<file path="src/rtl/rally_ctrl.sv">
// Pong match sequencer: start, serve delay, play, goal scoring, game-over hold.
// Every output is a register; the next values come from a single combinational FSM block.
module rally_ctrl #(
    parameter int MAX_SCORE          = 9,
    parameter int M_SCORE_W          = 4,
    parameter int SERVE_DELAY_FRAMES = 60,
    parameter int OVER_HOLD_FRAMES   = 180
) (
    input  logic                 clk_i,
    input  logic                 rst_ni,
    input  logic                 frame_tick_i,
    input  logic                 start_i,
    input  logic                 p_goal_i,
    input  logic                 e_goal_i,
    output logic                 ball_rst_o,
    output logic                 ball_en_o,
    output logic                 serve_dir_o,
    output logic [M_SCORE_W-1:0] p_score_o,
    output logic [M_SCORE_W-1:0] e_score_o,
    output logic                 game_over_o,
    output logic                 winner_o
);
    localparam int CNT_MAX = (SERVE_DELAY_FRAMES > OVER_HOLD_FRAMES) ?
                             SERVE_DELAY_FRAMES : OVER_HOLD_FRAMES;
    localparam int CNT_W   = $clog2(CNT_MAX + 1);
    localparam logic [CNT_W-1:0]     SERVE_LOAD = CNT_W'(SERVE_DELAY_FRAMES);
    localparam logic [CNT_W-1:0]     HOLD_LOAD  = CNT_W'(OVER_HOLD_FRAMES);
    localparam logic [M_SCORE_W-1:0] WIN_SCORE  = M_SCORE_W'(MAX_SCORE);

    typedef enum logic [2:0] {IDLE, SERVE_WAIT, PLAY, OVER_HOLD, OVER_WAIT} state_t;

    state_t               state, state_nxt;
    logic [CNT_W-1:0]     cnt, cnt_nxt;
    logic [M_SCORE_W-1:0] p_nxt, e_nxt, p_inc, e_inc;
    logic                 ball_rst_nxt, ball_en_nxt, dir_nxt, over_nxt, win_nxt;

    assign p_inc = p_score_o + 1'b1;
    assign e_inc = e_score_o + 1'b1;

    always_ff @(posedge clk_i or negedge rst_ni) begin
        if (!rst_ni) begin
            state       <= IDLE;
            cnt         <= '0;
            ball_rst_o  <= 1'b0;
            ball_en_o   <= 1'b0;
            serve_dir_o <= 1'b0;
            p_score_o   <= '0;
            e_score_o   <= '0;
            game_over_o <= 1'b0;
            winner_o    <= 1'b0;
        end else begin
            state       <= state_nxt;
            cnt         <= cnt_nxt;
            ball_rst_o  <= ball_rst_nxt;
            ball_en_o   <= ball_en_nxt;
            serve_dir_o <= dir_nxt;
            p_score_o   <= p_nxt;
            e_score_o   <= e_nxt;
            game_over_o <= over_nxt;
            winner_o    <= win_nxt;
        end
    end

    always_comb begin
        state_nxt    = state;
        cnt_nxt      = cnt;
        p_nxt        = p_score_o;
        e_nxt        = e_score_o;
        dir_nxt      = serve_dir_o;
        over_nxt     = game_over_o;
        win_nxt      = winner_o;
        ball_rst_nxt = 1'b0;
        case (state)
            IDLE, OVER_WAIT: begin
                if (start_i) begin
                    state_nxt    = SERVE_WAIT;
                    cnt_nxt      = SERVE_LOAD;
                    p_nxt        = '0;
                    e_nxt        = '0;
                    dir_nxt      = 1'b1;
                    over_nxt     = 1'b0;
                    win_nxt      = 1'b0;
                    ball_rst_nxt = 1'b1;
                end
            end
            SERVE_WAIT: begin
                if (frame_tick_i) begin
                    cnt_nxt = cnt - 1'b1;
                    if (cnt == CNT_W'(1)) state_nxt = PLAY;
                end
            end
            PLAY: begin
                // p_goal_i has priority; a simultaneous e_goal_i is dropped.
                if (p_goal_i || e_goal_i) begin
                    if (p_goal_i) begin
                        p_nxt   = p_inc;
                        dir_nxt = 1'b1;
                    end else begin
                        e_nxt   = e_inc;
                        dir_nxt = 1'b0;
                    end
                    if ((p_goal_i && p_inc == WIN_SCORE) || (!p_goal_i && e_inc == WIN_SCORE)) begin
                        state_nxt = OVER_HOLD;
                        cnt_nxt   = HOLD_LOAD;
                        over_nxt  = 1'b1;
                        win_nxt   = !p_goal_i;
                    end else begin
                        state_nxt    = SERVE_WAIT;
                        cnt_nxt      = SERVE_LOAD;
                        ball_rst_nxt = 1'b1;
                    end
                end
            end
            OVER_HOLD: begin
                if (frame_tick_i) begin
                    cnt_nxt = cnt - 1'b1;
                    if (cnt == CNT_W'(1)) state_nxt = OVER_WAIT;
                end
            end
            default: state_nxt = IDLE;
        endcase
        ball_en_nxt = (state_nxt == PLAY);
    end
endmodule

</file>
<file path="config.mk">
export PLATFORM = ihp-sg13g2
export DESIGN_NAME = rally_ctrl
export DESIGN_NICKNAME = d
export VERILOG_FILES = /design/src/rtl/rally_ctrl.sv
export SDC_FILE = /design/constraint.sdc
export NUM_CORES = 1
export LEC_CHECK = 0
export ABC_CLOCK_PERIOD_IN_PS = 1500
export BUFFER_PORTS_ARGS = -buffer_cell sg13g2_buf_2
export CORE_AREA = 24 24 88 91
export CTS_BUF_LIST = sg13g2_buf_16
export CTS_CLUSTER_SIZE = 5
export DETAILED_ROUTE_END_ITERATION = 10
export DIE_AREA = 0 0 112 115
export PLACE_DENSITY = 0.84
export SLEW_MARGIN = 20
export SYNTH_ARGS = -nofsm -noshare
export SYNTH_HDL_FRONTEND = slang
export SYNTH_SLANG_ARGS = --single-unit
</file>
<file path="constraint.sdc">
create_clock -name clk_i -period 1.5 [get_ports clk_i]
set_input_delay 0.075 -clock clk_i [delete_from_list [all_inputs] [get_ports clk_i]]
set_output_delay 0.075 -clock clk_i [all_outputs]
set_load 0.02 [all_outputs]
</file>
<file path="ihp-sg13g2_excerpts/config.mk">
# Some lines of ihp-sg13g2/config.mk
# A value set with ?= is a default, which the design's own settings replace.
export DONT_USE_CELLS += \
sg13g2_lgcp_1 \
sg13g2_sighold \
sg13g2_slgcp_1 \
sg13g2_dfrbp_2
export IO_PLACER_V ?= Metal2
export IO_PLACER_H ?= Metal3
export CORE_MARGIN ?= 17.5
export PLACE_DENSITY ?= 0.65
export MIN_ROUTING_LAYER    ?= Metal2
export MAX_ROUTING_LAYER    ?= Metal5
</file>
<file path="ihp-sg13g2_excerpts/tech.lef">
# Some lines of ihp-sg13g2/lef/sg13g2_tech.lef
LAYER Metal2
  TYPE ROUTING ;
  DIRECTION VERTICAL ;
  PITCH 0.48 ;
  WIDTH 0.20 ;
END Metal2
LAYER Metal3
  TYPE ROUTING ;
  DIRECTION HORIZONTAL ;
  PITCH 0.42 ;
  WIDTH 0.20 ;
END Metal3
LAYER Metal4
  TYPE ROUTING ;
  DIRECTION VERTICAL ;
  PITCH 0.48 ;
  WIDTH 0.20 ;
END Metal4
LAYER Metal5
  TYPE ROUTING ;
  DIRECTION HORIZONTAL ;
  PITCH 0.42 ;
  WIDTH 0.20 ;
END Metal5
# Some lines of ihp-sg13g2/lef/sg13g2_stdcell.lef
SITE CoreSite
  CLASS CORE ;
  SIZE 0.48 BY 3.78 ;
END CoreSite
</file>
<file path="ihp-sg13g2_excerpts/setRC.tcl">
# Some lines of ihp-sg13g2/setRC.tcl
# Resistance in kohm and capacitance in pF, per um of wire. Final timing uses extracted values instead.
set_layer_rc -layer Metal2 -resistance 2.53519E-03 -capacitance 1.69121E-04
set_layer_rc -layer Metal3 -resistance 1.54329E-03 -capacitance 1.82832E-04
set_layer_rc -layer Metal4 -resistance 6.31424E-04 -capacitance 1.66454E-04
set_layer_rc -layer Metal5 -resistance 6.84051E-04 -capacitance 8.57431E-05
set_wire_rc -signal -resistance 2.07259E-03 -capacitance 1.73072E-04
set_wire_rc -clock -resistance 2.48603E-03 -capacitance 1.44812E-04
</file>
<file path="ihp-sg13g2_excerpts/cells.lib">
/* An excerpt, not the whole library; the values are those that the flow read. Cells: for some kinds
   of gate, the type with the most total area after synthesis (run 1). Some cells of the worst setup
   path after layout (run 1) are included. Delay tables are given for some arcs of that path, cut to
   the rows and columns near its slews and loads. Of an arc's conditions, only those that set its
   delay on the path are kept. Further tables are examples, with their first few index points only.
   Everything else is left out. */
/* ihp-sg13g2/lib/sg13g2_stdcell_typ_1p20V_25C.lib */
library (sg13g2_stdcell_typ_1p20V_25C) {
  delay_model : table_lookup;
  capacitive_load_unit (1,pf);
  leakage_power_unit : "1pW";
  time_unit : "1ns";
  voltage_unit : "1V";
  nom_temperature : 25;
  nom_voltage : 1.2;
  operating_conditions (sg13g2_stdcell_typ_1p20V_25C) {
    process : 1;
    temperature : 25;
    voltage : 1.2;
  }
  lu_table_template (TIMING_DELAY_7x7ds1) {
    variable_1 : input_net_transition;
    variable_2 : total_output_net_capacitance;
  }
  power_lut_template (passive_POWER_7x1ds1) {
    variable_1 : input_transition_time;
  }
  cell (sg13g2_a21o_1) {
    area : 12.7008;
    pin (X) {
      direction : "output";
      function : "((A1*A2)+B1)";
      timing () {
        related_pin : "A2";
        timing_sense : positive_unate;
        timing_type : combinational;
        when : "!B1";
        cell_fall (TIMING_DELAY_7x7ds1) {
          index_1 ("0.0186, 0.0966, 0.174");
          index_2 ("0.001, 0.0234");
          values ( \
            "0.100553, 0.165033", \
            "0.131804, 0.196942", \
            "0.153553, 0.220067" \
          );
        }
      }
    }
    pin (A1) {
      direction : "input";
      capacitance : 0.00271758;
      rise_capacitance : 0.00270998;
      fall_capacitance : 0.00272519;
    }
    pin (A2) {
      direction : "input";
      capacitance : 0.00280734;
      rise_capacitance : 0.00285139;
      fall_capacitance : 0.00276328;
    }
    pin (B1) {
      direction : "input";
      capacitance : 0.00263163;
      rise_capacitance : 0.00269596;
      fall_capacitance : 0.00256731;
    }
  }
  cell (sg13g2_a21oi_1) {
    area : 9.072;
    cell_leakage_power : 114.477;
    pin (Y) {
      direction : "output";
      function : "!((A1*A2)+B1)";
    }
    pin (A1) {
      direction : "input";
      capacitance : 0.00301392;
      rise_capacitance : 0.00298592;
      fall_capacitance : 0.00304192;
    }
    pin (A2) {
      direction : "input";
      capacitance : 0.00304949;
      rise_capacitance : 0.00309582;
      fall_capacitance : 0.00300316;
    }
    pin (B1) {
      direction : "input";
      capacitance : 0.00287829;
      rise_capacitance : 0.0029488;
      fall_capacitance : 0.00280779;
    }
  }
  cell (sg13g2_buf_1) {
    area : 7.2576;
    pin (X) {
      direction : "output";
      function : "A";
      timing () {
        related_pin : "A";
        timing_sense : positive_unate;
        timing_type : combinational;
        cell_rise (TIMING_DELAY_7x7ds1) {
          index_1 ("0.0186, 0.0966");
          index_2 ("0.0234, 0.039");
          values ( \
            "0.115315, 0.158891", \
            "0.149228, 0.192875" \
          );
        }
      }
    }
    pin (A) {
      direction : "input";
      capacitance : 0.00226339;
      rise_capacitance : 0.00229273;
      fall_capacitance : 0.00223405;
    }
  }
  cell (sg13g2_dfrbpq_1) {
    area : 48.9888;
    cell_leakage_power : 510.516;
    pin (Q) {
      direction : "output";
      function : "IQ";
      timing () {
        related_pin : "CLK";
        timing_sense : non_unate;
        timing_type : rising_edge;
        cell_fall (TIMING_DELAY_7x7ds1) {
          index_1 ("0.0186, 0.0966");
          index_2 ("0.001, 0.0234, 0.039");
          values ( \
            "0.154285, 0.209118, 0.243731", \
            "0.191894, 0.246853, 0.281603" \
          );
        }
      }
    }
    pin (CLK) {
      direction : "input";
      capacitance : 0.00276968;
      rise_capacitance : 0.00296935;
      fall_capacitance : 0.00253673;
      internal_power () {
        rise_power (passive_POWER_7x1ds1) {
          index_1 ("0.0186, 0.0966");
          values ( \
            "0.0110468, 0.0106605" \
          );
        }
      }
    }
    pin (D) {
      direction : "input";
      capacitance : 0.00141962;
      rise_capacitance : 0.00140953;
      fall_capacitance : 0.00142972;
    }
    pin (RESET_B) {
      direction : "input";
      capacitance : 0.00508666;
      rise_capacitance : 0.00509659;
      fall_capacitance : 0.00507838;
    }
    ff (IQ,IQN) {
      clear : "RESET_B'";
      clocked_on : "CLK";
      next_state : "D";
    }
  }
  cell (sg13g2_nand2_1) {
    area : 7.2576;
    cell_leakage_power : 81.2456;
    pin (Y) {
      direction : "output";
      function : "!(A*B)";
    }
    pin (A) {
      direction : "input";
      capacitance : 0.00288593;
      rise_capacitance : 0.00292764;
      fall_capacitance : 0.00284422;
    }
    pin (B) {
      direction : "input";
      capacitance : 0.00297812;
      rise_capacitance : 0.00309603;
      fall_capacitance : 0.0028602;
    }
  }
  cell (sg13g2_nand2b_2) {
    area : 14.5152;
    pin (Y) {
      direction : "output";
      function : "!(!A_N*B)";
      timing () {
        related_pin : "A_N";
        timing_sense : positive_unate;
        timing_type : combinational;
        cell_fall (TIMING_DELAY_7x7ds1) {
          index_1 ("0.0186, 0.0966, 0.174");
          index_2 ("0.001, 0.0468");
          values ( \
            "0.0842136, 0.188233", \
            "0.122387, 0.226631", \
            "0.148539, 0.254066" \
          );
        }
      }
    }
    pin (A_N) {
      direction : "input";
      capacitance : 0.00219968;
      rise_capacitance : 0.00223209;
      fall_capacitance : 0.00216728;
    }
    pin (B) {
      direction : "input";
      capacitance : 0.00561566;
      rise_capacitance : 0.00570838;
      fall_capacitance : 0.00552294;
    }
  }
  cell (sg13g2_nor2_1) {
    area : 7.2576;
    cell_leakage_power : 82.9235;
    pin (Y) {
      direction : "output";
      function : "!(A+B)";
    }
    pin (A) {
      direction : "input";
      capacitance : 0.00304068;
      rise_capacitance : 0.00301218;
      fall_capacitance : 0.00306918;
    }
    pin (B) {
      direction : "input";
      capacitance : 0.00291906;
      rise_capacitance : 0.00299277;
      fall_capacitance : 0.00284534;
    }
  }
  cell (sg13g2_o21ai_1) {
    area : 9.072;
    cell_leakage_power : 126.64;
    pin (Y) {
      direction : "output";
      function : "!((A1+A2)*B1)";
      timing () {
        related_pin : "A2";
        timing_sense : negative_unate;
        timing_type : combinational;
        cell_rise (TIMING_DELAY_7x7ds1) {
          index_1 ("0.0186, 0.0966");
          index_2 ("0.001, 0.0234");
          values ( \
            "0.0584838, 0.216364", \
            "0.0878974, 0.251992" \
          );
        }
      }
    }
    pin (A1) {
      direction : "input";
      capacitance : 0.00337155;
      rise_capacitance : 0.00346418;
      fall_capacitance : 0.00327892;
    }
    pin (A2) {
      direction : "input";
      capacitance : 0.0033406;
      rise_capacitance : 0.00352754;
      fall_capacitance : 0.00315366;
    }
    pin (B1) {
      direction : "input";
      capacitance : 0.00320963;
      rise_capacitance : 0.00329962;
      fall_capacitance : 0.00311964;
    }
  }
}
</file>
Use of the excerpt's cells after synthesis (run 1)
{"cell_type": "dfrbpq_1", "n": 24, "area_um2": 1175.7}
{"cell_type": "o21ai_1", "n": 28, "area_um2": 254.0}
{"cell_type": "nor2_1", "n": 14, "area_um2": 101.6}
{"cell_type": "nand2_1", "n": 11, "area_um2": 79.8}
{"cell_type": "a21oi_1", "n": 8, "area_um2": 72.6}
{"cell_type": "a21o_1", "n": 4, "area_um2": 50.8}
{"cell_type": "nand2b_2", "n": 2, "area_um2": 29.0}
{"cell_type": "types not in the excerpt (26)", "n": 58, "area_um2": 645.7}
{"cell_type": "all cells", "n": 149, "area_um2": 2409.3}

Worst setup path after layout (run 1), arc by arc
Extracted parasitics: loads include the wires, and delays are computed at the effective capacitance, not at the whole load.
{"block": "layout_launch", "path_type": "reg-to-reg", "launch_clock_arrival_ns": 0.1341}
{"cell_type": "dfrbpq_1", "pins": "CLK -> Q", "edge_in_out": "rise -> fall", "wire_delay_in_ns": 0.0000, "input_transition_ns": 0.0210, "load_pF": 0.0370, "arc_delay_ns": 0.2402, "out_arrival_ns": 0.3743}
{"cell_type": "nand2b_2", "pins": "A_N -> Y", "edge_in_out": "fall -> fall", "wire_delay_in_ns": 0.0004, "input_transition_ns": 0.1185, "load_pF": 0.0084, "arc_delay_ns": 0.1467, "out_arrival_ns": 0.5214}
{"cell_type": "o21ai_1", "pins": "A2 -> Y", "edge_in_out": "fall -> rise", "wire_delay_in_ns": 0.0001, "input_transition_ns": 0.0530, "load_pF": 0.0072, "arc_delay_ns": 0.1159, "out_arrival_ns": 0.6373}
{"cell_type": "a21o_1", "pins": "A2 -> X", "edge_in_out": "rise -> rise", "wire_delay_in_ns": 0.0001, "input_transition_ns": 0.1068, "load_pF": 0.0182, "arc_delay_ns": 0.1757, "out_arrival_ns": 0.8130}
{"cell_type": "buf_1", "pins": "A -> X", "edge_in_out": "rise -> rise", "wire_delay_in_ns": 0.0002, "input_transition_ns": 0.0859, "load_pF": 0.0266, "arc_delay_ns": 0.1535, "out_arrival_ns": 0.9668}
{"cell_type": "o21ai_1", "pins": "B1 -> Y", "edge_in_out": "rise -> fall", "wire_delay_in_ns": 0.0002, "input_transition_ns": 0.1146, "load_pF": 0.0036, "arc_delay_ns": 0.0678, "out_arrival_ns": 1.0348}
{"cell_type": "a21o_1", "pins": "A2 -> X", "edge_in_out": "fall -> fall", "wire_delay_in_ns": 0.0000, "input_transition_ns": 0.0507, "load_pF": 0.0037, "arc_delay_ns": 0.1211, "out_arrival_ns": 1.1560}
{"block": "layout_path_end", "t_arrival_ns": 1.1560, "t_required_ns": 1.5186, "slack_ns": 0.3627}

==> impl_results.md, run 1 <==
* Status: complete, no violations
* Post-Synthesis Cell Area at 0.00241 mm^2
* Hold Crit Class: input pin to register
* Sw power at 545 uW
* CP Launch Type: register
* Tcrit/Tclk final at 75.8%
* Initial antenna violation count at 0
* Metal2 wire length at 2200 um
* Clock root cell: buf_16
* First-pass GRT wire length at 6850 um
* Number of global-route vias before repair at 1057
* Synth top area cells: dfrbpq_1 (49%), o21ai_1 (11%), nor2_1 (4.2%)
* Vias/cell at 6.88
* Most common cell in the netlist: o21ai_1
* Synth Flop Type: dfrbpq_1
* Postcts setup bufs at 0
* FF+latch area at 0.00118 mm^2
* Global route overflow at 0
* Clock network fraction of design power at 29.4%
* Layout Utilization at 67.2%
* Post-CTS Hold Buffers at 0
* Synthesized instance count at 149
* P&R area growth vs syn at 14.5%
* Compound-Gate Fraction of Synth Area at 19.1%
* Sequential cell area fraction in the yosys report at 48.8%
* Crit path max fanout at 8
* Slew @ Worst Pin at 0.247 ns
* DIE HEIGHT at 115 um
* Crit path DAT at 1.16 ns
* Total GRT Usage at 4.96%
* CTS H-tree depth at 2
* Metal3 wire len at 1770 um
* Multiplexer share of the synthesized area at 1.51%
* Routed wire per std cell at 24.3 um
* Max-fanout violation count at 0
* Required @ worst endpoint at 1.52 ns
* CTS clk-pin slew, worst paths at 0.02 ns
* NumNets Final at 183
* Initial Util at 58.7%
* Cells on Worst Hold Path at 3
* Num ports at 19
* Multi-input logic area at 0.00110 mm^2
* Reg2reg setup slack at 0.36 ns
* Worst Reg2Reg Path Length in Cells at 6
* Overall Power at 2270 uW
* Proportion of layout cells with a drive suffix above 1 at 18.9%
* Vias at 1204
* Die width at 112 um
* DRT Wirelength at 4260 um
* Clk_skew at 0.000980 ns
* MaxCap Viol Count at 0
* Largest family of logic cells by synthesized area: simple AND/OR/NAND/NOR gates
* Port bufs at 18
* Max Slew Vio Count at 0
* Pwr Density at 825 mW/mm^2
* Final hold vios at 0
* Leakage at 0.101 uW
* Fin crit period at 1.14 ns
* Post-synthesis simple-gate area fraction at 24.5%
* Site row count at 17
* Sw Share at 24.0%
* Reg power frac at 51.4%
* Clk sinks at 24
* Worst-Skew Late Latency at 0.13 ns
* Peak supply drop at 5.51 mV
* Antenna viol nets, final at 0
* Maximum clock frequency at 0.879 GHz
* Yosys top cell area share at 48.8%
* Post-DP HPWL at 3160 um
* Initial DRC count at 142
* Unrepaired setup endpoints after global routing: no
* Combinational share of power at 19.2%
* Relative slew slack at 90.2%
* Die Area at 0.0129 mm^2
* TNS Setup at 0 ns
* Tapcells at 0
* Most area-hungry cell type in the Yosys netlist: dfrbpq_1
* # diodes at 0
* Synth Register Bits at 24
* Syn avg cell area at 16.2 um^2
* Total CTS buffers at 5
* Most frequent cells after synthesis: o21ai_1 (28), dfrbpq_1 (24), nor2_1 (14)
* Residual DRC count at 0
* Metal4 wire len at 286 um
* TritonCTS clock tree: done
* Largest net degree at the start of global routing at 9
* Yosys cell types at 33
* Crit Path Category: register to register
* Pre-antenna DRT Iters at 4
* Yosys Warn Count at 1
* Internal at 1730 uW
* Post-synthesis xor/xnor area fraction at 0.602%
* Setup Viol. Count Final at 0
* Post-Syn Nets at 155
* Core region area at 0.00410 mm^2
* CTS Buffer Depth at 2
* Post-cts resize count at 0
* Setup crit end kind: register
* RD Place Congestion at 0.517
* Fillers at 206
## state kept, by name, summed over array words and instances (netlist names)
signal       count
ball_en_o        1
ball_rst_o       1
cnt              8
e_score_o        4
game_over_o      1
p_score_o        4
serve_dir_o      1
state            3
winner_o         1
## cell usage in the layout, fill, tap and decap left out, types with 2 or more instances in the layout
cell      instances
nor2b_1           6
nor2_1           14
nand2b_2          2
a21o_1            4
inv_1             6
nand2b_1          5
a21oi_1           8
nand3_1           5
or2_1             2
and3_1            2
mux2_1            2
dfrbpq_1         24
nand2_1          11
buf_1             7
buf_2            18
nand3b_1          3
nor3_1            5
o21ai_1          28
buf_16            5
a22oi_1           5
and2_1            2
## cell families after synthesis
kind of cell           after synthesis
buffers and inverters               11
AO/OA/AOI/OAI                       47
multiplexers                         2
AND/OR/NAND/NOR                     64
XOR/XNOR                             1
flip-flops                          24
## metrics by stage
stage | setup WS [ns] | instance area, um^2 | cells | hold slack [ns]
2_1_floorplan | 0.556 | 2410 | 149 | 0.172
3_3_place_gp | 0.420 | 2530 | 170 | 0.283
3_5_place_dp | 0.393 | 2530 | 170 | 0.287
4_1_cts | 0.369 | 2760 | 175 | 0.142
5_1_grt | 0.272 | 2760 | 175 | 0.154
6_report | 0.363 | 2760 | 175 | 0.145
## power groups by stage
stage               combinational [uW]  clock [uW]  sequential (uW)
finish                             436         668             1170
global route                       482         702             1190
CTS                                434         676             1170
detailed placement                 427           0             1180
global placement                   411           0             1160
floorplan                          332           0             1170
## layer usage
metal / track usage [%] / part of all wire (%) / vias up
Metal1: - / - / 593
Metal2: 14.4 / 52 / 556
Metal3: 6.57 / 42 / 55
Metal4: 0 / 6.7 / 0
Metal5: 0 / 0 / -
## layout make-up
cell class	instances	area share [%]
flip-flops and latches	24	42.6
clock buffers	5	8.22
repair buffers	25	7.76
inverters	7	1.45
multi-input cells	114	39.9
## path summary, 6_finish.rpt
path / from / end
setup / recovery: state[2] / cnt[1]
hold reg to reg: serve_dir_o / serve_dir_o
max in group asynchronous: rst_ni / p_score_o[2]
hold / removal: start_i / ball_rst_o
min in group asynchronous: rst_ni / cnt[1]
setup reg to reg: state[2] / cnt[1]
## critical path, cell delays in order, from the launching register on
cell and delay [ns]:
dfrbpq_1 0.24, nand2b_2 0.15, o21ai_1 0.12, a21o_1 0.18, buf_1 0.15, o21ai_1 0.07, a21o_1 0.12
(Power assumes the default switching activity.)
==> run 2, diff against run 1 <==
==> config.mk (replaced) <==
export PLATFORM = ihp-sg13g2
export DESIGN_NAME = rally_ctrl
export DESIGN_NICKNAME = d
export VERILOG_FILES = /design/src/rtl/rally_ctrl.sv
export SDC_FILE = /design/constraint.sdc
export NUM_CORES = 1
export LEC_CHECK = 0
export ABC_CLOCK_PERIOD_IN_PS = 900
export BUFFER_PORTS_ARGS = -buffer_cell sg13g2_buf_2
export CORE_AREA = 24 24 94 97
export CTS_BUF_LIST = sg13g2_buf_16
export CTS_CLUSTER_SIZE = 5
export DETAILED_ROUTE_END_ITERATION = 10
export DIE_AREA = 0 0 118 121
export PLACE_DENSITY = 0.75
export SLEW_MARGIN = 20
export SYNTH_ARGS = -nofsm -noshare
export SYNTH_HDL_FRONTEND = slang
export SYNTH_SLANG_ARGS = --single-unit
==> constraint.sdc (replaced) <==
create_clock -name clk_i -period 0.9 [get_ports clk_i]
set_input_delay 0.045 -clock clk_i [delete_from_list [all_inputs] [get_ports clk_i]]
set_output_delay 0.045 -clock clk_i [all_outputs]
set_load 0.02 [all_outputs]
==> impl_results.md, run 2 (synthesis results as in run 1) <==
* Number of flip-flops in the largest register at 8 (unchanged)
* Sw power at 1020 uW (was 545 uW)
* Final hold vios at 0 (unchanged)
* Die Area at 0.0143 mm^2 (was 0.0129 mm^2)
* Worst path cell trace: nand2b_2 -> o21ai_1 -> a21o_1 -> buf_2 -> o21ai_1 -> o21ai_1 (was nand2b_2 -> o21ai_1 -> a21o_1 -> buf_1 -> o21ai_1 -> a21o_1)
* Clock network fraction of design power at 28.1% (was 29.4%)
* Initial DRC count at 143 (was 142)
* Num ports at 19 (unchanged)
* Vias at 1303 (was 1204)
* Max Slew Vio Count at 0 (unchanged)
* Routed wire per std cell at 21.8 um (was 24.3 um)
* Crit path largest cell delay at 0.19 ns (was 0.24 ns)
* Largest Register: cnt (unchanged)
* CP dominant cell by count: o21ai_1
* P&R area growth vs syn at 34.7% (was 14.5%)
* Proportion of layout cells with a drive suffix above 1 at 25.9% (was 18.9%)
* Placed insts at 207 (was 170)
* Post-DP HPWL at 3770 um (was 3160 um)
* Tcrit/Tclk final at 109% (was 75.8%)
* Pwr Density at 1260 mW/mm^2 (was 825 mW/mm^2)
* Post-CTS Hold Buffers at 0 (unchanged)
* Worst path slowest cell: dfrbpq_2 (was dfrbpq_1)
* Clk_skew at 0.00138 ns (was 0.000980 ns)
* Largest net degree at the start of global routing at 9 (unchanged)
* Worst hold slack at 0.106 ns (was 0.145 ns)
* Most frequent cells in the layout: buf_1 (50), o21ai_1 (28), buf_2 (22) (was o21ai_1 (28), dfrbpq_1 (24), buf_2 (18))
* Placed inst area at 0.00282 mm^2 (was 0.00253 mm^2)
* Metal4 wire len at 218 um (was 286 um)
* NumNets Final at 233 (was 183)
* Vias/cell at 5.71 (was 6.88)
* Core region area at 0.00474 mm^2 (was 0.00410 mm^2)
* Fin crit period at 0.980 ns (was 1.14 ns)
* CTS Buffer Depth at 2 (unchanged)
* Post-route cell area at 0.00325 mm^2 (was 0.00276 mm^2)
* Antenna viol nets, final at 0 (unchanged)
* # diodes at 0 (unchanged)
* Initial antenna violation count at 0 (unchanged)
* Leakage at 0.117 uW (was 0.101 uW)
* Total CTS buffers at 5 (unchanged)
* Metal2 wire length at 2890 um (was 2200 um)
* CTS clk-pin slew, worst paths at 0.02 ns (about the same)
* Pre-antenna DRT Iters at 4 (unchanged)
* Worst Reg2Reg Path Length in Cells at 6 (unchanged)
* Residual DRC count at 0 (unchanged)
* Multi-input logic area at 0.00115 mm^2 (was 0.00110 mm^2)
* Sw Share at 24.9% (was 24.0%)
* Final worst slack at -0.0798 ns (was 0.363 ns)
* Worst-Skew Late Latency at 0.14 ns (was 0.13 ns)
* Post-route insts no fill at 228 (was 175)
* Hold Crit Class: input pin to async pin (was input pin to register)
* Number of global-route vias before repair at 1292 (was 1057)
* Crit Path Category: register to register (unchanged)
* Top Metal Used: Metal4 (unchanged)
* Slew @ Worst Pin at 0.231 ns (was 0.247 ns)
* Global route overflow at 0 (unchanged)
* Relative slew slack at 90.8% (was 90.2%)
* CTS H-tree depth at 2 (unchanged)
* RD Place Congestion at 0.482 (was 0.517)
* Die width at 118 um (was 112 um)
* Fillers at 227 (was 206)
* Reg power frac at 46.6% (was 51.4%)
* Required @ worst endpoint at 0.90 ns (was 1.52 ns)
* DRT Wirelength at 4970 um (was 4260 um)
* Clock root cell: buf_16 (unchanged)
* Initial Util at 50.9% (was 58.7%)
* Unrepaired setup endpoints after global routing: yes (was no)
* Largest registers: cnt x8, e_score_o x4, p_score_o x4 (unchanged)
* Crit path max fanout at 4 (was 8)
* First-pass GRT wire length at 7880 um (was 6850 um)
* Port bufs at 18 (unchanged)
* Status: finished, violations left (was complete, no violations)
* Metal3 wire len at 1870 um (was 1770 um)
* Internal at 3080 uW (was 1730 uW)
* Total GRT Usage at 4.94% (was 4.96%)
* Setup crit end kind: register (unchanged)
* CP Launch Type: register (unchanged)
* Max-fanout violation count at 0 (unchanged)
* Setup Viol. Count Final at 21 (was 0)
* Failing checks: negative setup slack
* Peak supply drop at 7.30 mV (was 5.51 mV)
* MaxCap Viol Count at 0 (unchanged)
* Combinational share of power at 25.3% (was 19.2%)
* TritonCTS clock tree: done (unchanged)
* Reg2reg setup slack at -0.08 ns (was 0.36 ns)
* Commonest non-fill, non-tap cell in the layout: buf_1 (was o21ai_1)
* Tapcells at 0 (unchanged)
* FF+latch area at 0.00119 mm^2 (was 0.00118 mm^2)
* Maximum clock frequency at 1.02 GHz (was 0.879 GHz)
* Crit path DAT at 0.98 ns (was 1.16 ns)
* Clk sinks at 24 (unchanged)
* Site row count at 18 (was 17)
* DIE HEIGHT at 121 um (was 115 um)
## run 2: cell count changes in the layout (fill, tap and decap cells not counted), moves of 3 or more
cell,delta
buf_1,+43
buf_2,+4
dfrbpq_1,-7
dfrbpq_2,+7
inv_1,+3
nand2_1,-3
nand2_2,+3
nor2_1,-3
nor2_2,+3
## run 2: worst paths after layout
kind | startpoint | end
max in group asynchronous | rst_ni | state[0]
min reg2reg | serve_dir_o | serve_dir_o
min | rst_ni | cnt[6]
max | state[2] | cnt[5]
min in group clk_i | start_i | state[2]
max reg2reg | state[2] | cnt[5]
## run 2: cell type report
class,instances,area share (%)
clock buffer,5,6.99
inverter,7,1.23
timing repair buffer,75,19.2
sequential,24,36.6
multi-input combinational,114,35.4
clock inverter,3,0.503
## run 2: power groups by stage
stage | Sequential (uW) | Clock [uW] | Combinational, uW
3_3_place_gp | 1900 | 0 | 856
5_1_grt | 1940 | 1220 | 1140
4_1_cts | 1900 | 1160 | 930
6_report | 1910 | 1150 | 1040
3_5_place_dp | 1910 | 0 | 901
2_1_floorplan | 1960 | 0 | 555
## run 2: what timing repair did
item                       CTS  global route
setup buffers                4            10
setup endpoints to repair   20            24
pin swaps                    6            12
gates resized for setup      4            15
## run 2: worst max-delay path: cells and delay by family (launching register included)
kind,cells,cell delay (ns)
buffers and inverters,1,0.10
DFF,1,0.19
and+or+nand+nor,1,0.11
AOI/OAI and AO/OA,4,0.45
## run 2: metal layers
layer	track usage, %	up-vias
Metal1	-	696
Metal2	14.2	563
Metal3	6.61	44
Metal4	0	0
Metal5	0	-
## run 2: through the flow
step | worst slack [ns] | total power (uW) | utilization (%) | TNS [ns]
2_1_floorplan | -0.00307 | 2510 | - | -0.00307
3_3_place_gp | -0.0182 | 2760 | 59.6 | -0.0668
3_5_place_dp | -0.0707 | 2810 | 59.6 | -0.543
4_1_cts | -0.0557 | 4000 | 65.5 | -0.564
5_1_grt | -0.134 | 4290 | 68.5 | -2.08
6_report | -0.0798 | 4100 | 68.5 | -0.814
==> run 3, diff against run 2 <==
==> config.mk (replaced) <==
export PLATFORM = ihp-sg13g2
export DESIGN_NAME = rally_ctrl
export DESIGN_NICKNAME = d
export VERILOG_FILES = /design/src/rtl/rally_ctrl.sv
export SDC_FILE = /design/constraint.sdc
export NUM_CORES = 1
export LEC_CHECK = 0
export ABC_CLOCK_PERIOD_IN_PS = 1000
export BUFFER_PORTS_ARGS = -buffer_cell sg13g2_buf_2
export CORE_AREA = 24 24 91 94
export CTS_BUF_LIST = sg13g2_buf_16
export CTS_CLUSTER_SIZE = 5
export DETAILED_ROUTE_END_ITERATION = 10
export DIE_AREA = 0 0 115 118
export PLACE_DENSITY = 0.78
export SETUP_SLACK_MARGIN = 0.05
export SLEW_MARGIN = 20
export SYNTH_ARGS = -nofsm -noshare
export SYNTH_HDL_FRONTEND = slang
export SYNTH_SLANG_ARGS = --single-unit
==> constraint.sdc (replaced) <==
create_clock -name clk_i -period 1 [get_ports clk_i]
set_input_delay 0.05 -clock clk_i [delete_from_list [all_inputs] [get_ports clk_i]]
set_output_delay 0.05 -clock clk_i [all_outputs]
set_load 0.02 [all_outputs]
==> impl_results.md, run 3 (synthesis results as in run 1) <==
* Hold Crit Class: input pin to register (was input pin to async pin)
* Fillers at 195 (was 227)
* Number of global-route vias before repair at 1209 (was 1292)
* Final hold vios at 0 (unchanged)
* CTS Buffer Depth at 2 (unchanged)
* Pre-antenna DRT Iters at 4 (unchanged)
* NumNets Final at 211 (was 233)
* P&R area growth vs syn at 25.2% (was 34.7%)
* Layout Utilization at 70.3% (was 68.5%)
* Final worst slack at 0.0192 ns (was -0.0798 ns)
* Setup crit end kind: register (unchanged)
* Crit path largest cell delay at 0.18 ns (was 0.19 ns)
* # diodes at 0 (unchanged)
* Buffers & Inverters on Critical Path at 1 (unchanged)
* Clock root cell: buf_16 (unchanged)
* Unrepaired setup endpoints after global routing: yes (unchanged)
* Clk_skew at 0.00235 ns (was 0.00138 ns)
* DRT Wirelength at 4880 um (was 4970 um)
* Worst path slowest cell: dfrbpq_2 (unchanged)
* Largest net degree at the start of global routing at 9 (unchanged)
* Relative slew slack at 89.9% (was 90.8%)
* DIE HEIGHT at 118 um (was 121 um)
* Residual DRC count at 0 (unchanged)
* Largest registers: cnt x8, e_score_o x4, p_score_o x4 (unchanged)
* Slew @ Worst Pin at 0.254 ns (was 0.231 ns)
* Overall Power at 3520 uW (was 4100 uW)
* Pwr Density at 1170 mW/mm^2 (was 1260 mW/mm^2)
* Port bufs at 18 (unchanged)
* Crit path from: state[2] (unchanged)
* Proportion of layout cells with a drive suffix above 1 at 26.1% (was 25.9%)
* Largest Register: cnt (unchanged)
* Crit Path Category: register to register (unchanged)
* CTS clk-pin slew, worst paths at 0.02 ns (about the same)
* Worst r2r src: state[2] (unchanged)
* Site row count at 17 (was 18)
* Setup Viol. Count Final at 0 (was 21)
* Tcrit/Tclk final at 98.1% (was 109%)
* Crit path DAT at 0.98 ns (about the same)
* Die Area at 0.0136 mm^2 (was 0.0143 mm^2)
* Clk sinks at 24 (unchanged)
* MaxCap Viol Count at 0 (unchanged)
* Worst hold start: start_i
* Post-DP HPWL at 3540 um (was 3770 um)
* Peak supply drop at 10.6 mV (was 7.30 mV)
* Antenna viol nets, final at 0 (unchanged)
* Num ports at 19 (unchanged)
* CP Launch Type: register (unchanged)
* Initial DRC count at 130 (was 143)
* Crit path max fanout at 4 (unchanged)
* Max-fanout violation count at 0 (unchanged)
* Worst path top cell family by delay: simple AND/OR/NAND/NOR gates (was compound AO/OA/AOI/OAI gates)
* Required @ worst endpoint at 1.00 ns (was 0.90 ns)
* Status: complete, no violations (was finished, violations left)
* Post-CTS Hold Buffers at 0 (unchanged)
* Most frequent cells in the layout: buf_1 (29), o21ai_1 (28), buf_2 (24) (was buf_1 (50), o21ai_1 (28), buf_2 (22))
* Fin crit period at 0.981 ns (was 0.980 ns)
* Leakage at 0.103 uW (was 0.117 uW)
* RD Place Congestion at 0.460 (was 0.482)
* TritonCTS clock tree: done (unchanged)
* TNS Setup at 0 ns (was -0.814 ns)
* DP Worst Slack at -0.0221 ns (was -0.0707 ns)
* First-pass GRT wire length at 7560 um (was 7880 um)
* Tapcells at 0 (unchanged)
* Worst path cell trace: buf_2 -> nand3b_1 -> a21o_2 -> nor2_2 -> nand3_1 -> o21ai_1 (was nand2b_2 -> o21ai_1 -> a21o_1 -> buf_2 -> o21ai_1 -> o21ai_1)
* Maximum clock frequency at 1.02 GHz (about the same)
* Initial Util at 56.2% (was 50.9%)
* Global route overflow at 0 (unchanged)
* Die width at 115 um (was 118 um)
* Number of flip-flops in the largest register at 8 (unchanged)
* Initial antenna violation count at 0 (unchanged)
* Routed wire per std cell at 24.0 um (was 21.8 um)
* Core region area at 0.00429 mm^2 (was 0.00474 mm^2)
* CTS H-tree depth at 2 (unchanged)
* Vias/cell at 6.29 (was 5.71)
* Multi-input logic area at 0.00113 mm^2 (was 0.00115 mm^2)
* FF+latch area at 0.00119 mm^2 (unchanged)
* Total CTS buffers at 5 (unchanged)
* Total GRT Usage at 5.07% (was 4.94%)
* Worst-Skew Late Latency at 0.13 ns (was 0.14 ns)
* Max Slew Vio Count at 0 (unchanged)
* Commonest non-fill, non-tap cell in the layout: buf_1 (unchanged)
* Vias at 1277 (was 1303)
-- run 3: cell count changes in the layout (fill, tap and decap cells not counted), sizes merged --
| cell | change |
|---|---|
| inv | -3 |
| buf | -22 |
-- run 3: path summary, 6_finish.rpt --
kind | to | slack, ns | depth (start not counted)
worst min register to register | serve_dir_o | 0.30 | 2
min in group asynchronous | e_score_o[3] | 0.15 | 1
worst max-delay path | p_score_o[2] | 0.02 | 6
max in group asynchronous | ball_en_o | 0.54 | 2
worst max register to register | p_score_o[2] | 0.02 | 6
worst min-delay path | ball_rst_o | 0.12 | 3
-- run 3: per-layer routing --
layer	vias up	global-route usage, %	routed length [um]	share of wire, %
Metal1	651	-	-	-
Metal2	579	13.5	2670	55
Metal3	47	6.90	1890	39
Metal4	0	0.582	322	6.6
Metal5	-	0	0	0
-- run 3: report_power, final --
| part | internal [uW] | switching [uW] |
|---|---|---|
| registers | 1620 | 134 |
| logic | 311 | 443 |
| clock network | 727 | 283 |
| total | 2660 | 860 |
-- run 3: tightest hold or removal path: stages --
cell and delay [ns]:
buf_2 0.07, a21oi_1 0.07, nor2_1 0.03
-- run 3: final cells by class --
cell class                      instances  share of cell area, %
Sequential cell                        24                   39.4
Timing Repair Buffer                   53                   14.2
Clock buffer                            5                   7.52
Inverter                                7                   1.32
Multi-Input combinational cell        114                   37.5
-- run 3: repair_timing --
action,4_1_cts,5_1_grt
resized for setup,8,12
endpoints found under the setup margin,17,22
pin swaps,11,9
setup buffers,10,2
cloned,0,0
-- run 3: through the flow --
step,instance area (um^2),hold slack (ns),std cells
after floorplan,2410,0.147,149
after global placement,2650,0.256,186
after detailed placement,2650,0.259,186
after CTS,2970,0.113,201
after global routing,3020,0.139,203
final,3020,0.120,203
